===== config.mk =====
export PLATFORM = ihp-sg13g2
export DESIGN_NAME = ncpu32k_bus_arb
export DESIGN_NICKNAME = d
export VERILOG_FILES = /design/src/rtl/ncpu32k_bus_arb.sv
export SDC_FILE = /design/constraint.sdc
export NUM_CORES = 1
export LEC_CHECK = 0
export ABC_CLOCK_PERIOD_IN_PS = 800
export BUFFER_PORTS_ARGS = -buffer_cell sg13g2_buf_2
export CELL_PAD_IN_SITES_DETAIL_PLACEMENT = 2
export CELL_PAD_IN_SITES_GLOBAL_PLACEMENT = 2
export CORE_ASPECT_RATIO = 0.7
export CORE_MARGIN = 17
export CORE_UTILIZATION = 10
export DETAILED_ROUTE_END_ITERATION = 12
export GPL_TIMING_DRIVEN = 0
export HOLD_SLACK_MARGIN = 0.05
export PLACE_DENSITY = 0.79
export SYNTH_ARGS = -nofsm -noshare
export SYNTH_HDL_FRONTEND = slang
export SYNTH_SLANG_ARGS = --single-unit

===== constraint.sdc =====
create_clock -name clk -period 0.8 [get_ports clk]
set_input_delay 0.12 -clock clk [delete_from_list [all_inputs] [get_ports clk]]
set_output_delay 0.12 -clock clk [all_outputs]
set_load 0.01 [all_outputs]

===== src/rtl/ncpu32k_bus_arb.sv =====
`default_nettype none
// ============================================================================
// Module   : ncpu32k_bus_arb
// Purpose  : Shares one memory command/response port between the fetch bus
//            (ibus) and the load/store bus (dbus), one transaction in flight.
//            Define NCPU_BUS_ARB_RR_EN for round-robin; otherwise dbus wins.
// Revision : 1.0 - initial release
// ============================================================================
module ncpu32k_bus_arb #(
    parameter int AW = 32,
    parameter int DW = 32
) (
    input  logic            clk,
    input  logic            rst,
    // fetch bus
    input  logic            ibus_cmd_valid,
    output logic            ibus_cmd_ready,
    input  logic [AW-1:0]   ibus_cmd_addr,
    input  logic            ibus_flush_req,
    output logic            ibus_valid,
    input  logic            ibus_ready,
    output logic [DW-1:0]   ibus_dout,
    // load/store bus
    input  logic            dbus_cmd_valid,
    output logic            dbus_cmd_ready,
    input  logic [AW-1:0]   dbus_cmd_addr,
    input  logic [DW/8-1:0] dbus_cmd_we,
    input  logic [DW-1:0]   dbus_din,
    output logic            dbus_valid,
    input  logic            dbus_ready,
    output logic [DW-1:0]   dbus_dout,
    // memory port
    output logic            mem_cmd_valid,
    input  logic            mem_cmd_ready,
    output logic [AW-1:0]   mem_cmd_addr,
    output logic [DW/8-1:0] mem_cmd_we,
    output logic [DW-1:0]   mem_din,
    input  logic            mem_valid,
    output logic            mem_ready,
    input  logic [DW-1:0]   mem_dout
);

    typedef enum logic [1:0] {
        S_IDLE   = 2'd0,
        S_BUSY_I = 2'd1,
        S_BUSY_D = 2'd2,
        S_DRAIN  = 2'd3
    } state_t;

    state_t r_state;
    logic   w_grant_d;
    logic   w_cmd_hs;
    logic   w_rsp_hs;

    assign w_cmd_hs = mem_cmd_valid & mem_cmd_ready;
    assign w_rsp_hs = mem_valid & mem_ready;

`ifdef NCPU_BUS_ARB_RR_EN
    // r_rr_ptr = 0 prefers ibus, 1 prefers dbus; it points at the loser
    // of each accepted command so contending requesters alternate.
    logic r_rr_ptr;

    assign w_grant_d = dbus_cmd_valid & (~ibus_cmd_valid | r_rr_ptr);

    always_ff @(posedge clk) begin
        if (rst) begin
            r_rr_ptr <= 1'b0;
        end else if ((r_state == S_IDLE) && w_cmd_hs) begin
            r_rr_ptr <= ~w_grant_d;
        end
    end
`else
    assign w_grant_d = dbus_cmd_valid;
`endif

    // Command path: winner muxed straight through; fetches never write.
    assign mem_cmd_addr = w_grant_d ? dbus_cmd_addr : ibus_cmd_addr;
    assign mem_cmd_we   = w_grant_d ? dbus_cmd_we   : '0;
    assign mem_din      = w_grant_d ? dbus_din      : '0;

    // Response data reaches only the owner recorded at command acceptance.
    assign ibus_dout = (r_state == S_BUSY_I) ? mem_dout : '0;
    assign dbus_dout = (r_state == S_BUSY_D) ? mem_dout : '0;

    always_comb begin
        mem_cmd_valid  = 1'b0;
        ibus_cmd_ready = 1'b0;
        dbus_cmd_ready = 1'b0;
        mem_ready      = 1'b0;
        ibus_valid     = 1'b0;
        dbus_valid     = 1'b0;
        case (r_state)
            S_IDLE: begin
                mem_cmd_valid  = w_grant_d ? dbus_cmd_valid : ibus_cmd_valid;
                dbus_cmd_ready = w_grant_d & mem_cmd_ready;
                ibus_cmd_ready = ~w_grant_d & mem_cmd_ready;
            end
            S_BUSY_I: begin
                if (ibus_flush_req) begin
                    mem_ready = 1'b1;
                end else begin
                    ibus_valid = mem_valid;
                    mem_ready  = ibus_ready;
                end
            end
            S_BUSY_D: begin
                dbus_valid = mem_valid;
                mem_ready  = dbus_ready;
            end
            S_DRAIN: begin
                mem_ready = 1'b1;
            end
            default: begin
                mem_ready = 1'b0;
            end
        endcase
        if (rst) begin
            mem_cmd_valid  = 1'b0;
            ibus_cmd_ready = 1'b0;
            dbus_cmd_ready = 1'b0;
            mem_ready      = 1'b0;
            ibus_valid     = 1'b0;
            dbus_valid     = 1'b0;
        end
    end

    always_ff @(posedge clk) begin
        if (rst) begin
            r_state <= S_IDLE;
        end else begin
            case (r_state)
                S_IDLE: begin
                    if (w_cmd_hs) begin
                        r_state <= w_grant_d ? S_BUSY_D : S_BUSY_I;
                    end
                end
                S_BUSY_I: begin
                    if (ibus_flush_req && !mem_valid) begin
                        r_state <= S_DRAIN;
                    end else if (w_rsp_hs) begin
                        r_state <= S_IDLE;
                    end
                end
                S_BUSY_D: begin
                    if (w_rsp_hs) begin
                        r_state <= S_IDLE;
                    end
                end
                S_DRAIN: begin
                    if (mem_valid) begin
                        r_state <= S_IDLE;
                    end
                end
                default: begin
                    r_state <= S_IDLE;
                end
            endcase
        end
    end

endmodule
`default_nettype wire


# ---- Word level (Yosys, flattened, before mapping)
# Cells that the tools add are included.
dict set report op_classes {
  bitwise 5
  n_reduce_logical 4
  n_eq_ne 5
  mux 26
}
# op n
set ops {}
lappend ops {{32-bit 2-to-1 mux} 4}
lappend ops {{1-bit 2-to-1 mux} 14}
lappend ops {{2-bit 2-to-1 mux} 5}
lappend ops {{2-bit case mux with 4 select lines} 1}
lappend ops {{1-bit AND} 4}
lappend ops {{2-bit equality test (second input constant)} 2}
lappend ops {{4-bit 2-to-1 mux} 1}
lappend ops {{2-bit inequality test (second input constant)} 2}
lappend ops {{1-bit case mux with 3 select lines} 1}
lappend ops {{2-bit by 1-bit equality test with 1-bit output (second input constant)} 1}
lappend ops {{2-bit zero test} 1}
lappend ops {{2-bit AND reduction} 1}
lappend ops {{1-bit logical AND} 1}
lappend ops {{1-bit zero test} 1}
lappend ops {{1-bit inverter} 1}
dict set report totals {
  elab_cells 41
  regBits 2
  out_inout_bits 138
}

# ---- Logic depth before layout (Yosys ltp)
# Gate-level depths: netlist of the first run.
dict set report logic_depth {
  depth_word 7
  ltp_mapped 6
  ltp_nobuf 4
}

# ---- Worst setup path before layout of the first run
# OpenSTA, ideal clock, no wires.
dict set report synth_timing {
  path_type {reg-to-output}
  from {reg r_state[0]}
  to {out ibus_valid}
  arrival_ns 0.677
  n_path_buf 2
  path_stages_with_launch 6
  slack_ns 0.003
  required_ns 0.680
  path_cell_list {dfrbpq_1 buf_16 nor2b_2 buf_8 inv_1 nor3_1}
}
dict set report synth_via {
  elab_chain_cells 3
}
# item line
set synth_lines {}
lappend synth_lines {{from (decl)} 50} ;# state_t r_state;
lappend synth_lines {{from (signal assigned)} 134} ;# r_state <= w_grant_d ? S_BUSY_D : S_BUSY_I;
lappend synth_lines {{2-bit by 1-bit equality test with 1-bit output} 92} ;# case (r_state)
lappend synth_lines {{1-bit 2-to-1 mux} 92}
lappend synth_lines {{1-bit 2-to-1 mux} 117} ;# if (rst) begin
lappend synth_lines {{to (decl)} 20} ;# output logic ibus_valid,
# Every way passes these cells.

# ---- Final worst setup path of the first run
dict set report layout_timing {
  from {reg r_state[0]}
  to {out ibus_dout[10]}
}
dict set report layout_via {
  elab_chain_cells 2
}
# item line
set layout_lines {}
lappend layout_lines {{2-bit by 1-bit equality test with 1-bit output} 82} ;# assign ibus_dout = (r_state == S_BUSY_I) ? mem_dout : '0;
lappend layout_lines {{32-bit 2-to-1 mux} 82}
lappend layout_lines {{to (decl)} 22} ;# output logic [DW-1:0] ibus_dout,
# Every way passes these cells.

==> results.json, run 1 <==
{
  "run_status": "finished with violations",
  "violations": "negative setup slack",
  "die_w_um": 214.6,
  "io_pins": 279,
  "antenna_left": 0,
  "yosys.cell_types.count": 23,
  "clock-root-buffer": "buf_8",
  "peakVddDrop_mv": 5.623,
  "start_kind": "flop",
  "tritoncts": "done",
  "grt_setup_unrepaired": "true",
  "ys_seq_elements": 2,
  "ctsLongestPathBuffers": 2,
  "drv_fanout": 0,
  "slew_headroom_pct": 94.59,
  "p_int_mw": 1.367,
  "muxShareOfSynthArea_pct": 25.42,
  "p_clk_share_pct": 16.4,
  "critical_path_class": "reg -> out",
  "route.detailed.drc": 0,
  "hold_viol": 0,
  "synth_comb_area_leader": "simple AND/OR/NAND/NOR gates",
  "combPwrFrac_pct": 75.8,
  "post_drt_wl_per_cell_um": 36.80,
  "synthXorXnorAreaFrac_pct": 0,
  "synth_compound_area_share_pct": 2.383,
  "clock.fmax_mhz": 949.5,
  "worst_ep_required_time_ns": 0.68,
  "io_buffer_count": 277,
  "cp_max_fo": 8,
  "hpwl_um": 16240,
  "ys_top_cells_by_area": "and2_1 40%, mux2_1 25%, buf_16 7.9%",
  "drive_above_1_share_pct": 65.79,
  "syn_area_um2": 2284,
  "max_cap_violations": 0,
  "hp-class": "in -> reg",
  "grt_pass1_wl_um": 24410,
  "diodes": 0,
  "largest_reg_flops": 2,
  "powerDensity_nw_per_um2": 342.1,
  "row_count": 32,
  "clkLatencyLatePin_ns": 0.11,
  "tap-cell-count": 0,
  "h-tree-depth": 1,
  "drt_iter0_markers": 98,
  "finalCritPeriodShare_pct": 131.6,
  "coreArea_um2": 21770,
  "area_growth_pct": 156.9,
  "setup_slack_ns": -0.2531,
  "design.die.area_um2": 34440,
  "switching_share_pct": 31.88,
  "p_switching_mw": 0.6402,
  "nets": 640,
  "min_period_ns": 1.053,
  "leakagePower_nw": 1044,
  "yosysTopAreaCell": "and2_1",
  "vias": 2325,
  "tightest_slew_ns": 0.1356,
  "grt_usage_pct": 6.461,
  "cts_made_buffers": 3,
  "seq_area_frac_synth_pct": 4.289,
  "grt_pass1_vias": 2599,
  "grt_max_degree": 9,
  "clk_pin_slew_ns": 0.02,
  "finalMaxSlewViolations": 0,
  "synthCells": 184,
  "p_seq_share_pct": 7.8,
  "synthSimpleGateAreaFrac_pct": 49.72,
  "grt_overflow": 0,
  "antenna_found_initial": 0,
  "pre_cts_slack_ns": -0.5670,
  "crit_arrival_ns": 0.93,
  "setup_viol": 72,
  "place.gp.congestion": 0.6220,
  "power_mw": 2.008,
  "die_h_um": 160.5,
  "drt_pre_antenna_iters": 4,
  "yosysTopAreaCellShare_pct": 40.11,
  "cts.hold.buffers_added": 0,
  "syn_area_per_cell_um2": 12.41,
  "wl_um": 18290,
  "clock-skew-final_ns": 0.0007449,
  "vias_per_cell": 4.678,
  "cts_sinks": 2,
  "yosysWarnings": 1,
  "start_util_pct": 10.49,
  "largest_registers": "r_state x2",
  "endpoint_kind": "primary output",
  "largest-register": "r_state"
}
## final timing paths
| kind | startpoint | to | slack, ns | cells past startpoint |
|---|---|---|---|---|
| max | r_state[0]$_SDFFE_PP0P_ | ibus_dout[10] | -0.25 | 7 |
| max reg2reg | r_state[0]$_SDFFE_PP0P_ | r_state[1]$_SDFFE_PP0P_ | -0.08 | 7 |
| min reg2reg | r_state[1]$_SDFFE_PP0P_ | r_state[0]$_SDFFE_PP0P_ | 0.48 | 3 |
| min | mem_valid | r_state[0]$_SDFFE_PP0P_ | 0.29 | 3 |
## cells in the final DEF, fill, tap and decap left out, types with 2 or more instances in the layout
cell,synthesis,final
nor2_1,3,3
nand3b_1,3,3
tiehi,1,2
mux2_1,32,32
o21ai_1,3,3
and2_1,101,100
nor3_2,0,3
dfrbpq_2,0,2
buf_2,1,278
nand2b_1,2,2
buf_16,4,19
a21oi_1,3,3
buf_8,6,20
buf_1,3,12
nor2b_2,2,3
nand2_1,4,4
## cell usage after synthesis (all sizes together)
library cell	number
buf	17
nand3b	3
o21ai	3
nand3	1
tiehi	1
nand2b	2
nor3	3
nand4	1
or2	1
nor2b	4
nor2	3
nand2	4
a21oi	3
and3	1
dfrbpq	2
inv	2
mux2	32
and2	101
## cell families (layout without fill, tap and decap cells)
| family | after synthesis | count (layout) |
|---|---|---|
| compound gates | 6 | 6 |
| buf+inv | 19 | 331 |
| flops | 2 | 2 |
| mux | 32 | 32 |
| other cells | 1 | 2 |
| simple gates | 124 | 124 |
## layer usage
metal / GRT usage [%] / vias up / routed length (um)
Metal3: 8.034 / 20 / 5867
Metal5: 0 / - / 0
Metal1: - / 1208 / -
Metal2: 18.80 / 1097 / 12140
Metal4: 0.1518 / 0 / 286
## stage by stage
step / util (%) / TNS [ns] / instance area [um2] / hold slack (ns) / cells
finish: 26.96 / -12.59 / 5870 / 0.2864 / 497
global route: 26.96 / -16.64 / 5870 / 0.3068 / 497
CTS: 25.83 / -14.06 / 5625 / 0.2646 / 490
detailed placement: 22.57 / -43.83 / 4913 / 0.3842 / 477
global placement: 22.07 / -6.140 / 4805 / 0.3649 / 462
floorplan: - / 0 / 2292 / 0.2580 / 185
## power by group through the flow
stage	combinational [mW]	clock (mW)	sequential, mW
6_report	1.52	0.329	0.156
5_1_grt	1.62	0.336	0.158
4_1_cts	1.46	0.333	0.156
3_5_place_dp	1.21	0	0.159
3_3_place_gp	1.15	0	0.159
2_1_floorplan	0.547	0	0.156
## worst max-delay path, stage by stage (launching register included)
cell,delay [ns]
dfrbpq_2,0.19
buf_8,0.08
nor2b_2,0.11
buf_8,0.11
buf_16,0.08
buf_16,0.07
and2_1,0.10
buf_2,0.10
## area by class of cell
type	instances	area (um2)
fillers	1631	15900
repair buffers	310	3342
multi-input cells	162	1798
plain buffers	16	529.8
flip-flops and latches	2	101.6
clock buffers	3	70.76
tie cells	2	14.52
inverters	2	12.70
## what timing repair did
item                                    in CTS  in global routing
endpoints found under the setup margin     139                 99
setup buffers                               11                  8
pin swaps                                   59                 13
hold endpoints to repair                     0                  0
resized for setup                           70                 17
Power figures use the tool's default switching activity.
==> run 2: changes to the inputs <==
--- a/config.mk
+++ b/config.mk
@@ -12,6 +12,7 @@
 export CORE_ASPECT_RATIO = 0.7
 export CORE_MARGIN = 17
 export CORE_UTILIZATION = 10
+export CTS_BUF_LIST = sg13g2_buf_16
 export DETAILED_ROUTE_END_ITERATION = 12
 export GPL_TIMING_DRIVEN = 0
 export HOLD_SLACK_MARGIN = 0.05
==> run 2 against run 1 <==
Sequential power about the same. Cell area increased by 0.99%. Critical path depth unchanged. Die area unchanged. Highest routed layer unchanged. The run still ends with negative setup slack unresolved. Non-clock buffer count decreased by 1. Total power increased by 15%.
==> results.json, run 2 (same netlist as run 1, synthesis figures left out) <==
{
  "drv_fanout": 0,
  "tritoncts": "done",
  "die_w_um": 214.6,
  "multi_input_area_um2": 1798,
  "powerDensity_nw_per_um2": 390.4,
  "setup_viol": 71,
  "hp-class": "in -> reg",
  "largest_reg_flops": 2,
  "p_seq_share_pct": 6.8,
  "clock.fmax_mhz": 951.6,
  "grt_usage_pct": 6.503,
  "cts_made_buffers": 3,
  "power_mw": 2.314,
  "setup_slack_ns": -0.2509,
  "p_clk_share_pct": 27.6,
  "max_cap_violations": 0,
  "most-common-layout-cells": "278 x buf_2, 100 x and2_1, 32 x mux2_1",
  "leakagePower_nw": 1043,
  "whs_ns": 0.2876,
  "tightest_slew_ns": 0.1356,
  "run_status": "finished with violations",
  "clkLatencyLatePin_ns": 0.11,
  "tap-cell-count": 0,
  "p_int_mw": 1.635,
  "critPathSlowestCell": "dfrbpq_2",
  "finalCritPeriodShare_pct": 131.4,
  "vias_per_cell": 4.708,
  "route.detailed.drc": 0,
  "antenna_found_initial": 0,
  "grt_setup_unrepaired": "true",
  "antenna_left": 0,
  "finalMaxSlewViolations": 0,
  "io_buffer_count": 277,
  "drt_iter0_markers": 96,
  "nFillCells": 1625,
  "endpoint_kind": "primary output",
  "tns_ns": -12.53,
  "min_period_ns": 1.051,
  "clock-skew-final_ns": 0.0001184,
  "diodes": 0,
  "hold_viol": 0,
  "largest-register": "r_state",
  "drive_above_1_share_pct": 65.93,
  "cts_sinks": 2,
  "grt_max_degree": 9,
  "ctsLongestPathBuffers": 2,
  "cts.hold.buffers_added": 0,
  "start_util_pct": 10.49,
  "pre_cts_slack_ns": -0.5670,
  "final_util_pct": 27.22,
  "clock-root-buffer": "buf_16",
  "coreArea_um2": 21770,
  "peakVddDrop_mv": 9.924,
  "hpwl_um": 16240,
  "design.die.area_um2": 34440,
  "clk_pin_slew_ns": 0.02,
  "combPwrFrac_pct": 65.6,
  "critical_path_class": "reg -> out",
  "vias": 2335,
  "place.gp.congestion": 0.6220,
  "switching_share_pct": 29.31,
  "nets": 639,
  "area_growth_pct": 159.5,
  "p_switching_mw": 0.6782,
  "row_count": 32,
  "io_pins": 279,
  "cp_max_fo": 8,
  "violations": "negative setup slack",
  "worst_ep_required_time_ns": 0.68,
  "drt_pre_antenna_iters": 4,
  "crit_arrival_ns": 0.93,
  "grt_pass1_wl_um": 24510,
  "h-tree-depth": 1,
  "max_stage_delay_ns": 0.19,
  "final_common_cell": "buf_2",
  "die_h_um": 160.5,
  "post_drt_wl_per_cell_um": 36.94,
  "start_kind": "flop",
  "slew_headroom_pct": 94.59,
  "largest_registers": "r_state x2",
  "grt_overflow": 0,
  "wl_um": 18320,
  "grt_pass1_vias": 2608,
  "regArea_um2": 101.6,
  "path_cells": "buf_8 -> nor2b_2 -> buf_8 -> buf_16 -> buf_16 -> and2_1 -> buf_2"
}
==> run 2: final timing paths <==
path,start,to,slack [ns],cells past startpoint
setup / recovery,r_state[0]$_SDFFE_PP0P_,ibus_dout[10],-0.25,7
setup reg to reg,r_state[0]$_SDFFE_PP0P_,r_state[1]$_SDFFE_PP0P_,-0.06,7
hold / removal,mem_valid,r_state[1]$_SDFFE_PP0P_,0.29,3
hold reg to reg,r_state[1]$_SDFFE_PP0P_,r_state[1]$_SDFFE_PP0P_,0.48,3
==> run 2: per-stage QoR <==
stage	area (um2)	std cells
floorplan	2292	185
global placement	4805	462
detailed placement	4913	477
CTS	5690	490
global route	5928	496
finish	5928	496
==> run 2: layout make-up <==
cell class | instances | area share (%)
timing repair buffer | 309 | 56.26
multi-input combinational | 162 | 30.33
buffer | 16 | 8.938
clock buffer | 3 | 2.296
sequential | 2 | 1.714
tie | 2 | 0.2449
inverter | 2 | 0.2143
==> run 2: power by group through the flow <==
| stage | clock, mW | combinational [mW] | sequential (mW) |
|---|---|---|---|
| after floorplan | 0 | 0.547 | 0.156 |
| after global placement | 0 | 1.15 | 0.159 |
| after detailed placement | 0 | 1.21 | 0.159 |
| after CTS | 0.641 | 1.46 | 0.156 |
| after global routing | 0.656 | 1.62 | 0.158 |
| final | 0.638 | 1.52 | 0.157 |
==> run 2: metal layers <==
layer   routed length (um)  vias up  GRT usage (%)
Metal2               12150     1108          18.94
Metal4                 286        0         0.1518
Metal5                   0        -              0
Metal3                5886       20          8.074
Metal1                   -     1207              -
==> run 2: what timing repair did <==
action,CTS,global route
hold endpoints to repair,0,0
pin swaps,59,13
cloned,0,0
gates resized for setup,70,17
setup endpoints to repair,139,99
setup buffers,11,7
==> run 2: critical path: cells and delay by family, from the launching register on <==
kind                   cells  cell delay [ns]
buffers and inverters      5             0.44
flip-flops                 1             0.19
AND/OR/NAND/NOR            2             0.21
==> run 3: changes to the inputs <==
==> config.mk (replaced) <==
export PLATFORM = ihp-sg13g2
export DESIGN_NAME = ncpu32k_bus_arb
export DESIGN_NICKNAME = d
export VERILOG_FILES = /design/src/rtl/ncpu32k_bus_arb.sv
export SDC_FILE = /design/constraint.sdc
export NUM_CORES = 1
export LEC_CHECK = 0
export ABC_CLOCK_PERIOD_IN_PS = 800
export BUFFER_PORTS_ARGS = -buffer_cell sg13g2_buf_2
export CORE_ASPECT_RATIO = 0.7
export CORE_MARGIN = 17
export CORE_UTILIZATION = 26
export CTS_BUF_LIST = sg13g2_buf_16
export DETAILED_ROUTE_END_ITERATION = 12
export GPL_TIMING_DRIVEN = 0
export HOLD_SLACK_MARGIN = 0.05
export PLACE_DENSITY = 0.82
export SKIP_CTS_REPAIR_TIMING = 1
export SYNTH_ARGS = -nofsm -noshare
export SYNTH_HDL_FRONTEND = slang
export SYNTH_SLANG_ARGS = --single-unit
==> run 3 against run 2 <==
The flow still finishes with violations (negative setup slack). Register-to-register slack gained 0.05 ns. Non-clock buffer count decreased by 7. Die area down 52%. Largest power group unchanged.
==> results.json, run 3 (same netlist as run 1, synthesis figures left out) <==
{
  "r2r_setup_slack_ns": -0.01,
  "clock-skew-final_ns": 0.00002291,
  "most-common-layout-cells": "279 x buf_2, 101 x and2_1, 32 x mux2_1",
  "ctsLongestPathBuffers": 2,
  "largest_reg_flops": 2,
  "area_growth_pct": 147.3,
  "grt_pass1_wl_um": 18360,
  "slew_headroom_pct": 94.99,
  "setup_viol": 70,
  "vias": 2284,
  "clock.fmax_mhz": 970.8,
  "grt_pass1_vias": 2347,
  "clock-root-buffer": "buf_16",
  "nFillCells": 444,
  "drive_above_1_share_pct": 65.85,
  "largest_registers": "r_state x2",
  "drv_fanout": 0,
  "drt_pre_antenna_iters": 4,
  "tap-cell-count": 0,
  "cts_made_buffers": 3,
  "tns_ns": -12.29,
  "hp-class": "in -> reg",
  "grt_setup_unrepaired": "true",
  "diodes": 0,
  "nets": 632,
  "cts_sinks": 2,
  "finalMaxSlewViolations": 0,
  "min_period_ns": 1.030,
  "vias_per_cell": 4.671,
  "h-tree-depth": 1,
  "leakagePower_nw": 241.9,
  "powerDensity_nw_per_um2": 382.5,
  "drt_iter0_markers": 92,
  "tightest_slew_ns": 0.1255,
  "clkLatencyLatePin_ns": 0.11,
  "place.gp.congestion": 0.6592,
  "min_to": "r_state[1]$_SDFFE_PP0P_",
  "antenna_found_initial": 0,
  "grt_usage_pct": 10.05,
  "largest-register": "r_state",
  "cp_max_fo": 8,
  "reg2reg_to": "r_state[0]$_SDFFE_PP0P_",
  "hold_viol": 0,
  "hpwl_um": 12530,
  "max_cap_violations": 0,
  "clk_pin_slew_ns": 0.02,
  "run_status": "finished with violations",
  "grt_overflow": 0,
  "peakVddDrop_mv": 9.756,
  "coreArea_um2": 8419,
  "finalCritPeriodShare_pct": 128.8,
  "endpoint_kind": "primary output",
  "tritoncts": "done",
  "grt_max_degree": 9,
  "crit_arrival_ns": 0.91,
  "worstReg2RegStart": "r_state[0]$_SDFFE_PP0P_",
  "start_util_pct": 27.13,
  "wl_um": 13900,
  "io_buffer_count": 277,
  "post_drt_wl_per_cell_um": 28.43,
  "worst_ep_required_time_ns": 0.68,
  "route.detailed.drc": 0,
  "power_mw": 2.161,
  "io_pins": 279,
  "hold_depth": 4,
  "violations": "negative setup slack",
  "worstHoldStart": "rst",
  "start_kind": "flop",
  "die_w_um": 146.0,
  "antenna_left": 0,
  "design.die.area_um2": 16420,
  "regArea_um2": 101.6,
  "multi_input_area_um2": 1802,
  "row_count": 20,
  "r2r_cells": 7,
  "final_common_cell": "buf_2",
  "critical_path_class": "reg -> out",
  "setup_slack_ns": -0.2300,
  "die_h_um": 112.4
}
==> run 3: changes by cell type in the layout (fill, tap and decap cells not counted), moves of 2 or more <==
cell	change
nor2_1	-2
buf_8	-3
nor2_2	+2
buf_16	-5
==> run 3: per-stage QoR <==
stage	hold WS [ns]	area [um2]	utilization, %	setup slack (ns)	instances
finish	0.2644	5650	67.11	-0.2300	489
global route	0.2931	5650	67.11	-0.2664	489
CTS	0.2560	5049	59.98	-0.5716	480
detailed placement	0.3747	4913	58.36	-0.4409	477
global placement	0.3645	4805	57.07	-0.07712	462
floorplan	0.2580	2292	-	0.003220	185
==> run 3: how the worst max path moves through the flow <==
stage | start | to | slack, ns | depth (start not counted)
2_1_floorplan | r_state[0]$_SDFFE_PP0P_ | ibus_valid | 0.003 | 5
5_1_grt | r_state[0]$_SDFFE_PP0P_ | ibus_dout[28] | -0.27 | 7
3_3_place_gp | r_state[1]$_SDFFE_PP0P_ | dbus_dout[21] | -0.08 | 5
3_5_place_dp | r_state[0]$_SDFFE_PP0P_ | ibus_dout[28] | -0.44 | 8
6_report | r_state[0]$_SDFFE_PP0P_ | ibus_dout[18] | -0.23 | 7
4_1_cts | r_state[0]$_SDFFE_PP0P_ | ibus_dout[28] | -0.57 | 8
==> run 3: where the power goes <==
group	total (mW)	switching [mW]	internal [mW]
sequential	0.159	0.00818	0.151
clock	0.624	0.0811	0.542
combinational	1.38	0.511	0.867
total	2.16	0.601	1.56
==> run 3: area by class of cell <==
class / instances / share of cell area [%]
Buffer: 16 / 8.157
Clock buffer: 3 / 2.408
Inverter: 2 / 0.2248
Multi-Input combinational cell: 162 / 31.89
Sequential cell: 2 / 1.798
Tie cell: 2 / 0.2569
Timing Repair Buffer: 302 / 55.27
==> run 3: critical path: stages (launching register included) <==
cell	delay, ns
dfrbpq_2	0.20
buf_8	0.08
nor2b_2	0.11
buf_8	0.10
buf_16	0.07
buf_16	0.06
and2_1	0.09
buf_2	0.08
==> run 3: per-layer routing <==
| metal | vias up | wire [um] | GRT usage, % |
|---|---|---|---|
| Metal1 | 1200 | - | - |
| Metal2 | 1057 | 8588 | 27.47 |
| Metal3 | 27 | 5206 | 14.58 |
| Metal4 | 0 | 106 | 0 |
| Metal5 | - | 0 | 0 |
